## src/rtl/cpu_clock_controller.sv

```systemverilog
// Purpose: CPU sequencer producing a one-clk cpu_ce in free-run (clk/RATIO), halted and single-step modes.
// Latency: switch/button edge -> 2 clk sync + DEBOUNCE clk qualify -> 1 clk state change; first RUN pulse RATIO clk after entry.
// Backpressure: none; cpu_ce is a fire-and-forget enable, halt_in from the CPU stops the pulse train until the switch is re-armed.
module cpu_clock_controller #(
    parameter int RATIO    = 100,
    parameter int DEBOUNCE = 16
) (
    input  logic        clk,
    input  logic        n_reset,
    input  logic        run_sw,
    input  logic        step_btn,
    input  logic        halt_in,
    output logic        cpu_ce,
    output logic        running,
    output logic [15:0] tick_count
);

    localparam logic [15:0] DIV_LAST = 16'(RATIO - 1);
    localparam logic [15:0] DB_LAST  = 16'(DEBOUNCE - 1);

    typedef enum logic [1:0] {
        ST_HALT = 2'd0,
        ST_RUN  = 2'd1,
        ST_STOP = 2'd2
    } state_t;

    state_t      r_state;
    logic [15:0] r_div;
    logic        r_ce;
    logic        r_running;
    logic [15:0] r_tick_count;

    logic        r_run_s1;
    logic        r_run_s2;
    logic        r_step_s1;
    logic        r_step_s2;

    logic [15:0] r_run_cnt;
    logic        r_run_db;
    logic [15:0] r_step_cnt;
    logic        r_step_db;
    logic        r_step_db_d;

    logic [1:0]  r_prime;
    logic        r_step_armed;

    logic        w_step_evt;

    // Two-flop synchronizers for the asynchronous board inputs
    always_ff @(posedge clk or negedge n_reset) begin
        if (!n_reset) begin
            r_run_s1  <= 1'b0;
            r_run_s2  <= 1'b0;
            r_step_s1 <= 1'b0;
            r_step_s2 <= 1'b0;
        end else begin
            r_run_s1  <= run_sw;
            r_run_s2  <= r_run_s1;
            r_step_s1 <= step_btn;
            r_step_s2 <= r_step_s1;
        end
    end

    // Run switch debounce: accept a change only after DEBOUNCE consecutive differing cycles
    always_ff @(posedge clk or negedge n_reset) begin
        if (!n_reset) begin
            r_run_cnt <= '0;
            r_run_db  <= 1'b0;
        end else if (r_run_s2 == r_run_db) begin
            r_run_cnt <= '0;
        end else if (r_run_cnt == DB_LAST) begin
            r_run_db  <= r_run_s2;
            r_run_cnt <= '0;
        end else begin
            r_run_cnt <= r_run_cnt + 16'd1;
        end
    end

    // Step button debounce, same qualification as the run switch
    always_ff @(posedge clk or negedge n_reset) begin
        if (!n_reset) begin
            r_step_cnt <= '0;
            r_step_db  <= 1'b0;
        end else if (r_step_s2 == r_step_db) begin
            r_step_cnt <= '0;
        end else if (r_step_cnt == DB_LAST) begin
            r_step_db  <= r_step_s2;
            r_step_cnt <= '0;
        end else begin
            r_step_cnt <= r_step_cnt + 16'd1;
        end
    end

    // Step edge history and arming: the button must be seen released once the synchronizer
    // holds real samples, so a button held through reset never yields a step
    always_ff @(posedge clk or negedge n_reset) begin
        if (!n_reset) begin
            r_step_db_d  <= 1'b0;
            r_prime      <= 2'b00;
            r_step_armed <= 1'b0;
        end else begin
            r_step_db_d <= r_step_db;
            r_prime     <= {r_prime[0], 1'b1};
            if (r_prime[1] && !r_step_s2) begin
                r_step_armed <= 1'b1;
            end
        end
    end

    assign w_step_evt = r_step_db & ~r_step_db_d & r_step_armed;

    // Mode FSM with divider; cpu_ce and running are registered alongside the state
    always_ff @(posedge clk or negedge n_reset) begin
        if (!n_reset) begin
            r_state   <= ST_HALT;
            r_div     <= '0;
            r_ce      <= 1'b0;
            r_running <= 1'b0;
        end else begin
            r_ce <= 1'b0;
            case (r_state)
                ST_HALT: begin
                    if (w_step_evt) begin
                        r_ce <= 1'b1;
                    end else if (r_run_db) begin
                        r_state   <= ST_RUN;
                        r_div     <= '0;
                        r_running <= 1'b1;
                    end
                end
                ST_RUN: begin
                    // leaving RUN beats a pulse due in the same cycle; switch-off beats halt_in
                    if (!r_run_db) begin
                        r_state   <= ST_HALT;
                        r_running <= 1'b0;
                    end else if (halt_in) begin
                        r_state   <= ST_STOP;
                        r_running <= 1'b0;
                    end else if (r_div == DIV_LAST) begin
                        r_div <= '0;
                        r_ce  <= 1'b1;
                    end else begin
                        r_div <= r_div + 16'd1;
                    end
                end
                ST_STOP: begin
                    if (!r_run_db) begin
                        r_state <= ST_HALT;
                    end
                end
                default: begin
                    r_state   <= ST_HALT;
                    r_running <= 1'b0;
                end
            endcase
        end
    end

    // Count issued pulses, wrapping at 16 bits
    always_ff @(posedge clk or negedge n_reset) begin
        if (!n_reset) begin
            r_tick_count <= '0;
        end else if (r_ce) begin
            r_tick_count <= r_tick_count + 16'd1;
        end
    end

    assign cpu_ce     = r_ce;
    assign running    = r_running;
    assign tick_count = r_tick_count;

endmodule

```

## config.mk

```make
export PLATFORM = asap7
export DESIGN_NAME = cpu_clock_controller
export DESIGN_NICKNAME = d
export VERILOG_FILES = /design/src/rtl/cpu_clock_controller.sv
export SDC_FILE = /design/constraint.sdc
export NUM_CORES = 1
export LEC_CHECK = 0
export BUFFER_PORTS_ARGS = -buffer_cell BUFx4_ASAP7_75t_R
export CAP_MARGIN = 20
export CORE_ASPECT_RATIO = 0.9
export CORE_MARGIN = 1.5
export CORE_UTILIZATION = 45
export CORNER = TC
export DETAILED_ROUTE_END_ITERATION = 8
export REMOVE_ABC_BUFFERS = 1
export SLEW_MARGIN = 10
export SYNTH_ARGS = -nofsm -noshare
export SYNTH_HDL_FRONTEND = slang
export SYNTH_SLANG_ARGS = --single-unit
export TNS_END_PERCENT = 30
```

## constraint.sdc

```tcl
# times in ps, capacitances in fF
create_clock -name clk -period 490 [get_ports clk]
set_clock_uncertainty 15 [all_clocks]
set_input_delay 49 -clock clk [delete_from_list [all_inputs] [get_ports clk]]
set_output_delay 49 -clock clk [all_outputs]
set_load 1 [all_outputs]
```

==> metrics.sh, run 1 <==
CRIT_TYPE='register to register'
DRT_PRE_ANTENNA_ITERS=3
NUMCLOCKSINKS=78
IO-PIN-COUNT=23
DRC=0
NETLIST.TOP_CELL.BY_AREA='DFFASRHQNx1_ASAP7_75t_R'
DRTITER0DRC=113
TRACK_USAGE=0.0549
CRIT_PATH_END_KIND='register'
POWER_LEAKAGE_nW=46.7
MAXSLEWVIOLCOUNT=0
INITIAL_CORE_UTILIZATION=0.460
FINAL.SETUP.WORST_SLACK_PS=156
TIMING.FINAL.HOLD_VIOLATIONS=1
MIN_PATH_TYPE='input port to asynchronous set/reset pin'
CTS_MAX_PATH_BUFFERS=2
SYNTH-SEQ-CELLS=78
POST_SYNTH_INST_COUNT=343
POWER.CLOCK.FRACTION=0.498
CPMAXSTAGEDELAYCELL='DFFASRHQNx1_ASAP7_75t_R'
SYNTH_CELL_TYPE_COUNT=24
CTS_ROOT_BUFFER='BUFx4_ASAP7_75t_R'
SYNTH.AREA.TOP_CELLS='DFFASRHQNx1_ASAP7_75t_R, AND3x1_ASAP7_75t_R, OR3x1_ASAP7_75t_R, OAI21x1_ASAP7_75t_R, AND2x2_ASAP7_75t_R'
MAX-SLEW-MARGIN-REL=0.409
SWITCHINGPOWER_mW=0.0793
POST_DP_HPWL_UM=555
CTS.CLK_SLEW.WORST_PATHS_PS=24
SYNTH_SEQ_AREA_SHARE=0.542
OUTCOME='finished, violations left'
FIN_HOLD_WS_PS=-0.670
CRIT_PATH_START_KIND='register'
CELLPOWERDENSITY_mW_PER_MM2=3970
CTS.HTREE.LEVELS=3
CRITPATHMAXFANOUT=7
POWER.SHARE.SEQUENTIAL=0.442
GRT_PASS1_VIAS=3036
DRV_CAP=0
AGGREGATE_GLOBAL_ROUTING_OVERFLOW=0
SYNTH_AREA_PER_CELL_UM2=0.159
WORST_EP_ARRIVAL_TIME_PS=366
SWSHARE=0.312
NUM-FILL-CELLS=640
WORST_PATH_LARGEST_CELL_DELAY_PS=79
GP_CONGESTION=0.498
SYNTH_WARNINGS=1
INTERNAL_POWER_mW=0.175
FAILED_CHECKS='hold timing'
POWER.COMBINATIONAL.FRACTION=0.061
TIMING.CRITICAL_PATH.CELLS='OR4x1 -> OR3x1 -> OR5x1 -> XOR2x2 -> AND2x2'
ANTENNA_LEFT=0
AVERAGE_WIRE_PER_CELL_IN_THE_ROUTED_DESIGN_UM=1.55
SYNTH-ADDER-AREA-SHARE=0
MAX_SLEW.WORST_PIN.SLEW_PS=189
CHIPHEIGHT_UM=13.4
CTS_BUFFERS=9
DIE_WIDTH_UM=14.6
WORSTSKEWPAIRLATENCY_PS=64
WL_UM=827
SYNTH-SIMPLE-AREA-SHARE=0.273
FP.COREAREA_UM2=119
SYNTH_COMPOUND_GATE_AREA_SHARE=0.0762
WIRE_LENGTH_OF_THE_FIRST_GLOBAL_ROUTING_PASS_MM=1.42
LARGEST_NET_DEGREE_AT_THE_START_OF_GLOBAL_ROUTING=79
SYNTH_COMB_AREA_LEADER='simple AND/OR/NAND/NOR gates'
REG2REG_SETUP_SLACK_PS=156
ACHIEVABLE-FREQUENCY_MHz=2990
YOSYSTOPAREACELLSHARE=0.542
VIAS_PER_CELL=6.32
CTS_TREE='built'
IR_DROP_mV=0.947
DP_SLACK_PS=164
FINALSETUPVIOLCOUNT=0
NETS=457
FINAL.PERIOD_UTILIZATION=0.681
LAYOUT_OVERHEAD_ON_THE_SYNTHESIZED_AREA_PCT=17.5
NUM_ROWS=38
SYNTH-XOR-AREA-SHARE=0.0711
DIE_FOOTPRINT_UM2=196
TIMING.CRITICAL_PATH.REQUIRED_PS=522
POWER_mW=0.254
LAYOUT_MIN_CYCLE_TIME_PS=334
POSTCTSSETUPREPAIRBUFS=0
FINALSETUPTNS_PS=0
IO_BUFFERS=22
VIAS=3366
POST_ROUTE_CELLS_DRIVE_ABOVE_1_SHARE=0.228
GRT_SETUP_UNREPAIRED='no'
SYNTH.CELL_AREA_UM2=54.5
DIODES=0
## flip-flops by register name, indices dropped and copies added (netlist names), 2 cells and up
name        count
r_div          16
r_prime         2
r_run_cnt      16
r_state         2
r_step_cnt     16
tick_count     16
## synth_stat cells, drive strengths merged
| cell | number |
|---|---|
| NAND2 | 22 |
| AND3 | 37 |
| OA21 | 1 |
| OAI21 | 20 |
| AND2 | 23 |
| XNOR2 | 12 |
| DFFASRHQN | 78 |
| NOR2 | 6 |
| XOR2 | 12 |
| AND4 | 12 |
| AO21 | 9 |
| TIEHI | 1 |
| OR2 | 11 |
| AND5 | 3 |
| AOI21 | 4 |
| BUF | 6 |
| AO211 | 2 |
| OR5 | 5 |
| INV | 35 |
| OR4 | 13 |
| OR3 | 31 |
## critical path, delay by kind of cell, from the launching register on
family                    cells  cell delay [ps]
and+or+nand+nor               4              187
DFF                           1               79
xor gates and xnor gates      1               35
## path summary, 6_finish.rpt
check | start | to | cells after the start
hold / removal | n_reset | r_run_cnt[10] | 1
setup / recovery | r_step_cnt[0] | r_step_cnt[15] | 5
setup reg to reg | r_step_cnt[0] | r_step_cnt[15] | 5
min in group clk | run_sw | r_run_s1 | 3
hold reg to reg | r_run_s1 | r_run_s2 | 1
max in group asynchronous | n_reset | r_div[11] | 1
## routing by layer
metal	track usage	vias up	share of wire	wire, µm
M6	0	0	0	0
M3	0.103	112	0.49	407
M2	0.130	1924	0.44	364
M5	0.0149	0	0.016	13
M4	0.0230	23	0.051	42
M1	-	1307	-	-
M7	0	-	0	0
## power by group through the flow
stage	clock, mW	combinational, mW	sequential [mW]
3_3_place_gp	0	0.0148	0.116
4_1_cts	0.129	0.0154	0.112
3_5_place_dp	0	0.0149	0.116
6_report	0.126	0.0154	0.112
5_1_grt	0.136	0.0168	0.112
2_1_floorplan	0	0.00945	0.115
## cell type report
class / instances / area [µm²] / share of cell area
timing repair buffer: 26 / 2.54 / 0.0396
tie: 79 / 3.46 / 0.0539
inverter: 35 / 1.53 / 0.0239
multi-input combinational: 223 / 22.9 / 0.358
sequential: 78 / 29.6 / 0.462
clock inverter: 4 / 0.321 / 0.00501
clock buffer: 12 / 1.50 / 0.0234
tap: 76 / 2.22 / 0.0346
## cell families after synthesis
kind of cell              count (synthesis)
other                                     1
and+or+nand+nor                         163
buffers and inverters                    41
AOI/OAI and AO/OA                        36
xor gates and xnor gates                 24
DFF                                      78
## cell usage in the layout, fill, tap and decap left out, types with 3 or more instances in the layout
| master | Yosys | routed |
|---|---|---|
| AND4x1_ASAP7_75t_R | 12 | 12 |
| AND3x1_ASAP7_75t_R | 37 | 37 |
| OR2x2_ASAP7_75t_R | 11 | 11 |
| BUFx4_ASAP7_75t_R | 0 | 31 |
| TIEHIx1_ASAP7_75t_R | 1 | 79 |
| AO21x1_ASAP7_75t_R | 9 | 9 |
| OR3x1_ASAP7_75t_R | 30 | 30 |
| NAND2x1_ASAP7_75t_R | 22 | 22 |
| OAI21x1_ASAP7_75t_R | 20 | 20 |
| OR4x1_ASAP7_75t_R | 11 | 11 |
| AND2x2_ASAP7_75t_R | 23 | 23 |
| NOR2x1_ASAP7_75t_R | 6 | 6 |
| BUFx2_ASAP7_75t_R | 6 | 4 |
| OR5x1_ASAP7_75t_R | 5 | 5 |
| DFFASRHQNx1_ASAP7_75t_R | 78 | 78 |
| XNOR2x2_ASAP7_75t_R | 10 | 10 |
| AOI21x1_ASAP7_75t_R | 4 | 4 |
| AND5x1_ASAP7_75t_R | 3 | 3 |
| INVx1_ASAP7_75t_R | 35 | 35 |
| XOR2x2_ASAP7_75t_R | 12 | 12 |
## per-stage QoR
step / cell area (µm²) / utilization / std cells / hold slack (ps)
finish: 64.1 / 0.540 / 533 / -0.670
global route: 64.1 / 0.540 / 533 / 2.22
CTS: 64.1 / 0.540 / 533 / 4.67
detailed placement: 62.0 / 0.523 / 513 / 32.2
global placement: 62.0 / 0.523 / 513 / 31.9
floorplan: 57.5 / - / 415 / 12.8
## what timing repair did
item                                    4_1_cts  5_1_grt
endpoints found under the setup margin        0        0
hold buffers                                  4        0
gates resized for setup                       0        0
endpoints found under the hold margin         2        0
(Power assumes the default switching activity.)
==> run 2, diff against run 1 <==
clock period = 320 ps   (was 490 ps; I/O delays follow)
==> metrics.sh, run 2 (synthesis gave the netlist of run 1 again) <==
WORST_EP_ARRIVAL_TIME_PS=338
CTS_BUFFERS=9
MAX-SLEW-MARGIN-REL=0.397
GRT_SETUP_UNREPAIRED='no'
POWER_LEAKAGE_nW=51.9
RR_ENDPOINT='tick_count[15]'
LAYOUT_COMMON_CELLS='TIEHIx1_ASAP7_75t_R, DFFASRHQNx1_ASAP7_75t_R, AND3x1_ASAP7_75t_R'
CRIT_TYPE='register to register'
CTS_TREE='built'
INITIAL_CORE_UTILIZATION=0.460
CHIPHEIGHT_UM=13.4
TRACK_USAGE=0.0572
LAYOUT_OVERHEAD_ON_THE_SYNTHESIZED_AREA_PCT=22.0
DRTITER0DRC=123
WL_UM=851
MAX_SLEW.WORST_PIN.SLEW_PS=193
WORSTSETUPENDPOINT='tick_count[15]'
MAXSLEWVIOLCOUNT=0
TIMING.FINAL.HOLD_VIOLATIONS=3
TIMING.CRITICAL_PATH.REQUIRED_PS=355
LAYOUT_MIN_CYCLE_TIME_PS=304
CTS.CLK_SLEW.WORST_PATHS_PS=25
DRT_PRE_ANTENNA_ITERS=3
FINALSETUPVIOLCOUNT=0
LARGEST_NET_DEGREE_AT_THE_START_OF_GLOBAL_ROUTING=79
FIN_HOLD_WS_PS=-0.767
WL_M4_UM=45
DRC=0
ACHIEVABLE-FREQUENCY_MHz=3290
FP.COREAREA_UM2=119
POST_DP_HPWL_UM=597
R2R_CELLS=5
FINAL.SETUP.WORST_SLACK_PS=16.1
GRT_PASS1_VIAS=3340
ROUTE.LAYER.M2.WL_UM=373
CTS_MAX_PATH_BUFFERS=2
IO-PIN-COUNT=23
FINAL.PERIOD_UTILIZATION=0.950
TIMING.RR.START='tick_count[3]'
DIE_WIDTH_UM=14.6
FINISH.CELL_COUNT_WITHOUT_FILLERS=563
DIODES=0
WIRE_LENGTH_OF_THE_FIRST_GLOBAL_ROUTING_PASS_MM=1.47
POST_CTS.RESIZED_INSTANCES=0
CELLPOWERDENSITY_mW_PER_MM2=5690
LAYOUT_COMMONEST_CELL='TIEHIx1_ASAP7_75t_R'
CRIT_PATH_START_KIND='register'
NETS=487
FINALCOREUTILIZATION=0.561
WL_M3_UM=414
DRV_CAP=0
DIE_FOOTPRINT_UM2=196
AGGREGATE_GLOBAL_ROUTING_OVERFLOW=0
CTS.HTREE.LEVELS=3
CRITPATHMAXFANOUT=5
IO_BUFFERS=22
TOP_LAYER='M5'
REG2REG_SETUP_SLACK_PS=16
CTS_ROOT_BUFFER='BUFx4_ASAP7_75t_R'
GP_CONGESTION=0.502
VIAS=3498
AVERAGE_WIRE_PER_CELL_IN_THE_ROUTED_DESIGN_UM=1.51
DP_SLACK_PS=14.5
WORSTSETUPSTARTPOINT='tick_count[3]'
IR_DROP_mV=2.02
WORSTSKEWPAIRLATENCY_PS=65
VIAS_PER_CELL=6.21
NUM_ROWS=38
ANTENNA_LEFT=0
FAILED_CHECKS='hold timing'
NUMCLOCKSINKS=78
POST_ROUTE_CELLS_DRIVE_ABOVE_1_SHARE=0.275
MIN_PATH_TYPE='input port to asynchronous set/reset pin'
FINALSETUPTNS_PS=0
CRIT_PATH_END_KIND='register'
PLACE.DETAILED.INSTANCES=539
OUTCOME='finished, violations left'
## run 2: area by class of cell
type	instances	area, µm²
repair buffers	56	5.16
multi-input cells	223	22.9
clock inverters	6	0.554
flip-flops and latches	78	29.6
inverters	35	1.53
clock buffers	10	1.09
well taps	76	2.22
tie cells	79	3.46
fillers	676	52.1
## run 2: worst min-delay path by stage
stage               endpoint  cells past startpoint
4_1_cts         r_run_cnt[8]                      2
3_3_place_gp        r_run_s1                      1
6_report       r_run_cnt[12]                      2
5_1_grt        r_run_cnt[13]                      2
3_5_place_dp       r_step_s1                      1
2_1_floorplan         cpu_ce                      0
## run 2: worst max-delay path, cell delays in order (launching register included)
cell	delay [ps]
DFFASRHQNx1_ASAP7_75t_R	75
OR3x1_ASAP7_75t_R	42
OR4x2_ASAP7_75t_R	53
OR3x2_ASAP7_75t_R	45
OR4x1_ASAP7_75t_R	45
XNOR2x1_ASAP7_75t_R	14
## run 2: metrics by stage
step	instance area (µm²)	hold WS, ps	power [mW]
6_report	66.5	-0.767	0.379
5_1_grt	66.5	2.63	0.394
4_1_cts	66.5	2.87	0.383
3_5_place_dp	64.3	29.6	0.203
3_3_place_gp	64.3	29.5	0.202
2_1_floorplan	57.5	-4.16	0.191
## run 2: layer usage
metal  track usage  vias up
M7               0        -
M6               0        0
M5          0.0168        0
M4          0.0224       23
M3           0.111      109
M2           0.130     2001
M1               -     1365
## run 2: what timing repair did
| item | CTS | global route |
|---|---|---|
| hold buffers | 8 | 0 |
| setup endpoints to repair | 0 | 0 |
| hold endpoints to repair | 81 | 0 |
| setup buffers | 0 | 0 |
## run 2: where the power goes
part           internal (mW)  switching [mW]  total (mW)
sequential             0.168         0.00216       0.170
clock                 0.0713           0.109       0.180
combinational        0.00981          0.0188      0.0286
total                  0.249           0.130       0.379
==> run 3, diff against run 2 <==
ABC_AREA = 1   (was unset)
CORE_UTILIZATION = 49   (was 45)
PLACE_DENSITY = 0.68   (was unset)
==> metrics.sh, run 3 <==
DRT_PRE_ANTENNA_ITERS=2
DIE_WIDTH_UM=15.3
POWER.COMBINATIONAL.FRACTION=0.083
ROUTE.LAYER.M2.WL_UM=445
DPL_CELL_AREA_UM2=74.4
POWER.SHARE.SEQUENTIAL=0.460
YOSYS.CELL_COUNT.TOP_TYPE='DFFASRHQNx1_ASAP7_75t_R'
DRV_CAP=0
IR_DROP_mV=1.96
CPMAXSTAGEDELAYCELL='DFFASRHQNx1_ASAP7_75t_R'
WORST_PATH_LARGEST_CELL_DELAY_PS=74
LAYOUT_MIN_CYCLE_TIME_PS=298
CHIPHEIGHT_UM=14.0
FINAL.PERIOD_UTILIZATION=0.931
SEQ_AREA_UM2=29.6
WL_MM=1.03
SYNTH_WARNINGS=1
CELLPOWERDENSITY_mW_PER_MM2=5130
OUTCOME='complete, no violations'
LAYOUT_COMMON_CELLS='TIEHIx1_ASAP7_75t_R, DFFASRHQNx1_ASAP7_75t_R, NOR2x1_ASAP7_75t_R'
GRT_PASS1_VIAS=3884
INITIAL_CORE_UTILIZATION=0.502
MAX-SLEW-MARGIN-REL=0.365
TRACK_USAGE=0.0641
VIAS=4010
NUM_ROWS=40
AGGREGATE_GLOBAL_ROUTING_OVERFLOW=0
CRIT_TYPE='register to register'
POST_DP_HPWL_UM=783
TIMING.FINAL.HOLD_VIOLATIONS=0
NUMCLOCKSINKS=78
FINAL_CELL_AREA_UM2=76.9
LAYOUT_COMMONEST_CELL='TIEHIx1_ASAP7_75t_R'
SYNTH-SEQ-CELLS=78
DIODES=0
IO_BUFFERS=22
CRIT_PATH_END_KIND='register'
CTS_MAX_PATH_BUFFERS=2
WORST_EP_ARRIVAL_TIME_PS=329
POWER.CLOCK.FRACTION=0.457
TIMING.CRITICAL_PATH.REQUIRED_PS=351
GP_CONGESTION=0.523
DRTITER0DRC=90
NETLIST.TOP_CELL.BY_AREA='DFFASRHQNx1_ASAP7_75t_R'
SWITCHINGPOWER_mW=0.136
CTS_ROOT_BUFFER='BUFx4_ASAP7_75t_R'
FINALSETUPVIOLCOUNT=0
SYNTH.CELL_AREA_UM2=66.5
CRIT_PATH_START_KIND='register'
POST_SYNTH_INST_COUNT=453
GRT_SETUP_UNREPAIRED='no'
INTERNAL_POWER_mW=0.258
AVERAGE_WIRE_PER_CELL_IN_THE_ROUTED_DESIGN_UM=1.56
VIAS_PER_CELL=6.07
PLACE.DETAILED.INSTANCES=636
DRC=0
POST_ROUTE_CELLS_DRIVE_ABOVE_1_SHARE=0.248
LARGEST_NET_DEGREE_AT_THE_START_OF_GLOBAL_ROUTING=79
SWSHARE=0.345
DIE_FOOTPRINT_UM2=215
TIMING.CRITICAL_PATH.CELLS='NOR2x1 -> NAND2x1 -> OAI21x1 -> BUFx3 -> INVx2 -> AND3x1 -> NOR3x1'
YOSYSTOPAREACELLSHARE=0.445
FP.COREAREA_UM2=132
YS.FLOP_TYPE='DFFASRHQNx1_ASAP7_75t_R'
POWER_LEAKAGE_nW=57.2
CTS_TREE='built'
WL_M4_UM=51
ASYNC_FLOP_SHARE=1.00
MULTI_INPUT_COMB_AREA_UM2=33.1
WL_M3_UM=511
SYNTH.AREA.TOP_CELLS='DFFASRHQNx1_ASAP7_75t_R, NOR2x1_ASAP7_75t_R, NAND2x1_ASAP7_75t_R, OAI21x1_ASAP7_75t_R, XOR2x2_ASAP7_75t_R'
IO-PIN-COUNT=23
SYNTH.TOP_CELLS.BY_COUNT='DFFASRHQNx1_ASAP7_75t_R, NOR2x1_ASAP7_75t_R, INVx1_ASAP7_75t_R, NAND2x1_ASAP7_75t_R, OAI21x1_ASAP7_75t_R'
CTS.HTREE.LEVELS=3
NETS=581
POST_CTS.RESIZED_INSTANCES=0
CTS.CLK_SLEW.WORST_PATHS_PS=27
MAXSLEWVIOLCOUNT=0
ANTENNA_LEFT=0
WIRE_LENGTH_OF_THE_FIRST_GLOBAL_ROUTING_PASS_MM=1.78
FINISH.CELL_COUNT_WITHOUT_FILLERS=661
MIN_PATH_TYPE='input port to asynchronous set/reset pin'
CRITPATHMAXFANOUT=10
FINALCOREUTILIZATION=0.581
LAYOUT_OVERHEAD_ON_THE_SYNTHESIZED_AREA_PCT=15.8
ACHIEVABLE-FREQUENCY_MHz=3360
CTS_BUFFERS=9
MAX_SLEW.WORST_PIN.SLEW_PS=203
WORSTSKEWPAIRLATENCY_PS=66
SYNTH_AREA_PER_CELL_UM2=0.147
NUM-FILL-CELLS=727
SYNTH_SEQ_AREA_SHARE=0.445
SYNTH_CELL_TYPE_COUNT=31
-- run 3: path summary, 6_finish.rpt --
path	start	slack, ps	cells after the start	endpoint
setup / recovery	r_step_db	22	7	r_div[7]
hold / removal	n_reset	4	3	tick_count[10]
setup reg to reg	r_step_db	22	7	r_div[7]
hold reg to reg	r_prime[0]	29	1	r_prime[1]
max in group asynchronous	n_reset	227	3	r_step_cnt[7]
min in group clk	run_sw	8	4	r_run_s1
-- run 3: stage by stage --
| stage | power, mW | setup slack, ps | hold WS [ps] | TNS [ps] |
|---|---|---|---|---|
| CTS | 0.399 | 22.0 | 0.642 | 0 |
| global placement | 0.218 | 25.9 | 29.6 | 0 |
| finish | 0.394 | 22.1 | 3.53 | 0 |
| floorplan | 0.208 | -3.69 | -4.16 | -12.2 |
| detailed placement | 0.218 | 23.3 | 29.7 | 0 |
| global route | 0.410 | 11.1 | 3.16 | 0 |
-- run 3: power groups by stage --
stage               registers [mW]  clock network [mW]  logic (mW)
floorplan                    0.187                   0      0.0213
global placement             0.187                   0      0.0305
detailed placement           0.187                   0      0.0307
CTS                          0.181               0.185      0.0323
global route                 0.182               0.193      0.0350
finish                       0.181               0.180      0.0325
-- run 3: repair_timing --
action / in CTS / in global routing
hold buffers: 8 / 1
setup buffers: 0 / 0
endpoints found under the hold margin: 81 / 4
-- run 3: worst max-delay path, delay by kind of cell, from the launching register on --
family          cells  cell delay [ps]
flops               1               74
compound gates      1               45
simple gates        4               76
buf+inv             2               64
-- run 3: final cells by class --
cell class,count,area share
Multi-Input combinational cell,306,0.430
Inverter,64,0.0408
Tap cell,80,0.0303
Clock inverter,6,0.00967
Timing Repair Buffer,38,0.0457
Clock buffer,10,0.0142
Tie cell,79,0.0449
Sequential cell,78,0.384
-- run 3: routing by layer --
layer / up-vias / part of all wire / track usage
M3: 123 / 0.49 / 0.126
M7: - / 0 / 0
M2: 2264 / 0.43 / 0.149
M1: 1591 / - / -
M4: 32 / 0.049 / 0.0196
M6: 0 / 0 / 0
M5: 0 / 0.024 / 0.0196
-- run 3: cell families (layout without fill, tap and decap cells) --
logic type / after synthesis / after routing / share of synthesized area
XOR/XNOR: 19 / 19 / 0.0459
AO/OA/AOI/OAI: 74 / 74 / 0.124
buffers and inverters: 68 / 118 / 0.0566
other: 1 / 79 / 0.000658
flip-flops: 78 / 78 / 0.445
AND/OR/NAND/NOR: 213 / 213 / 0.328
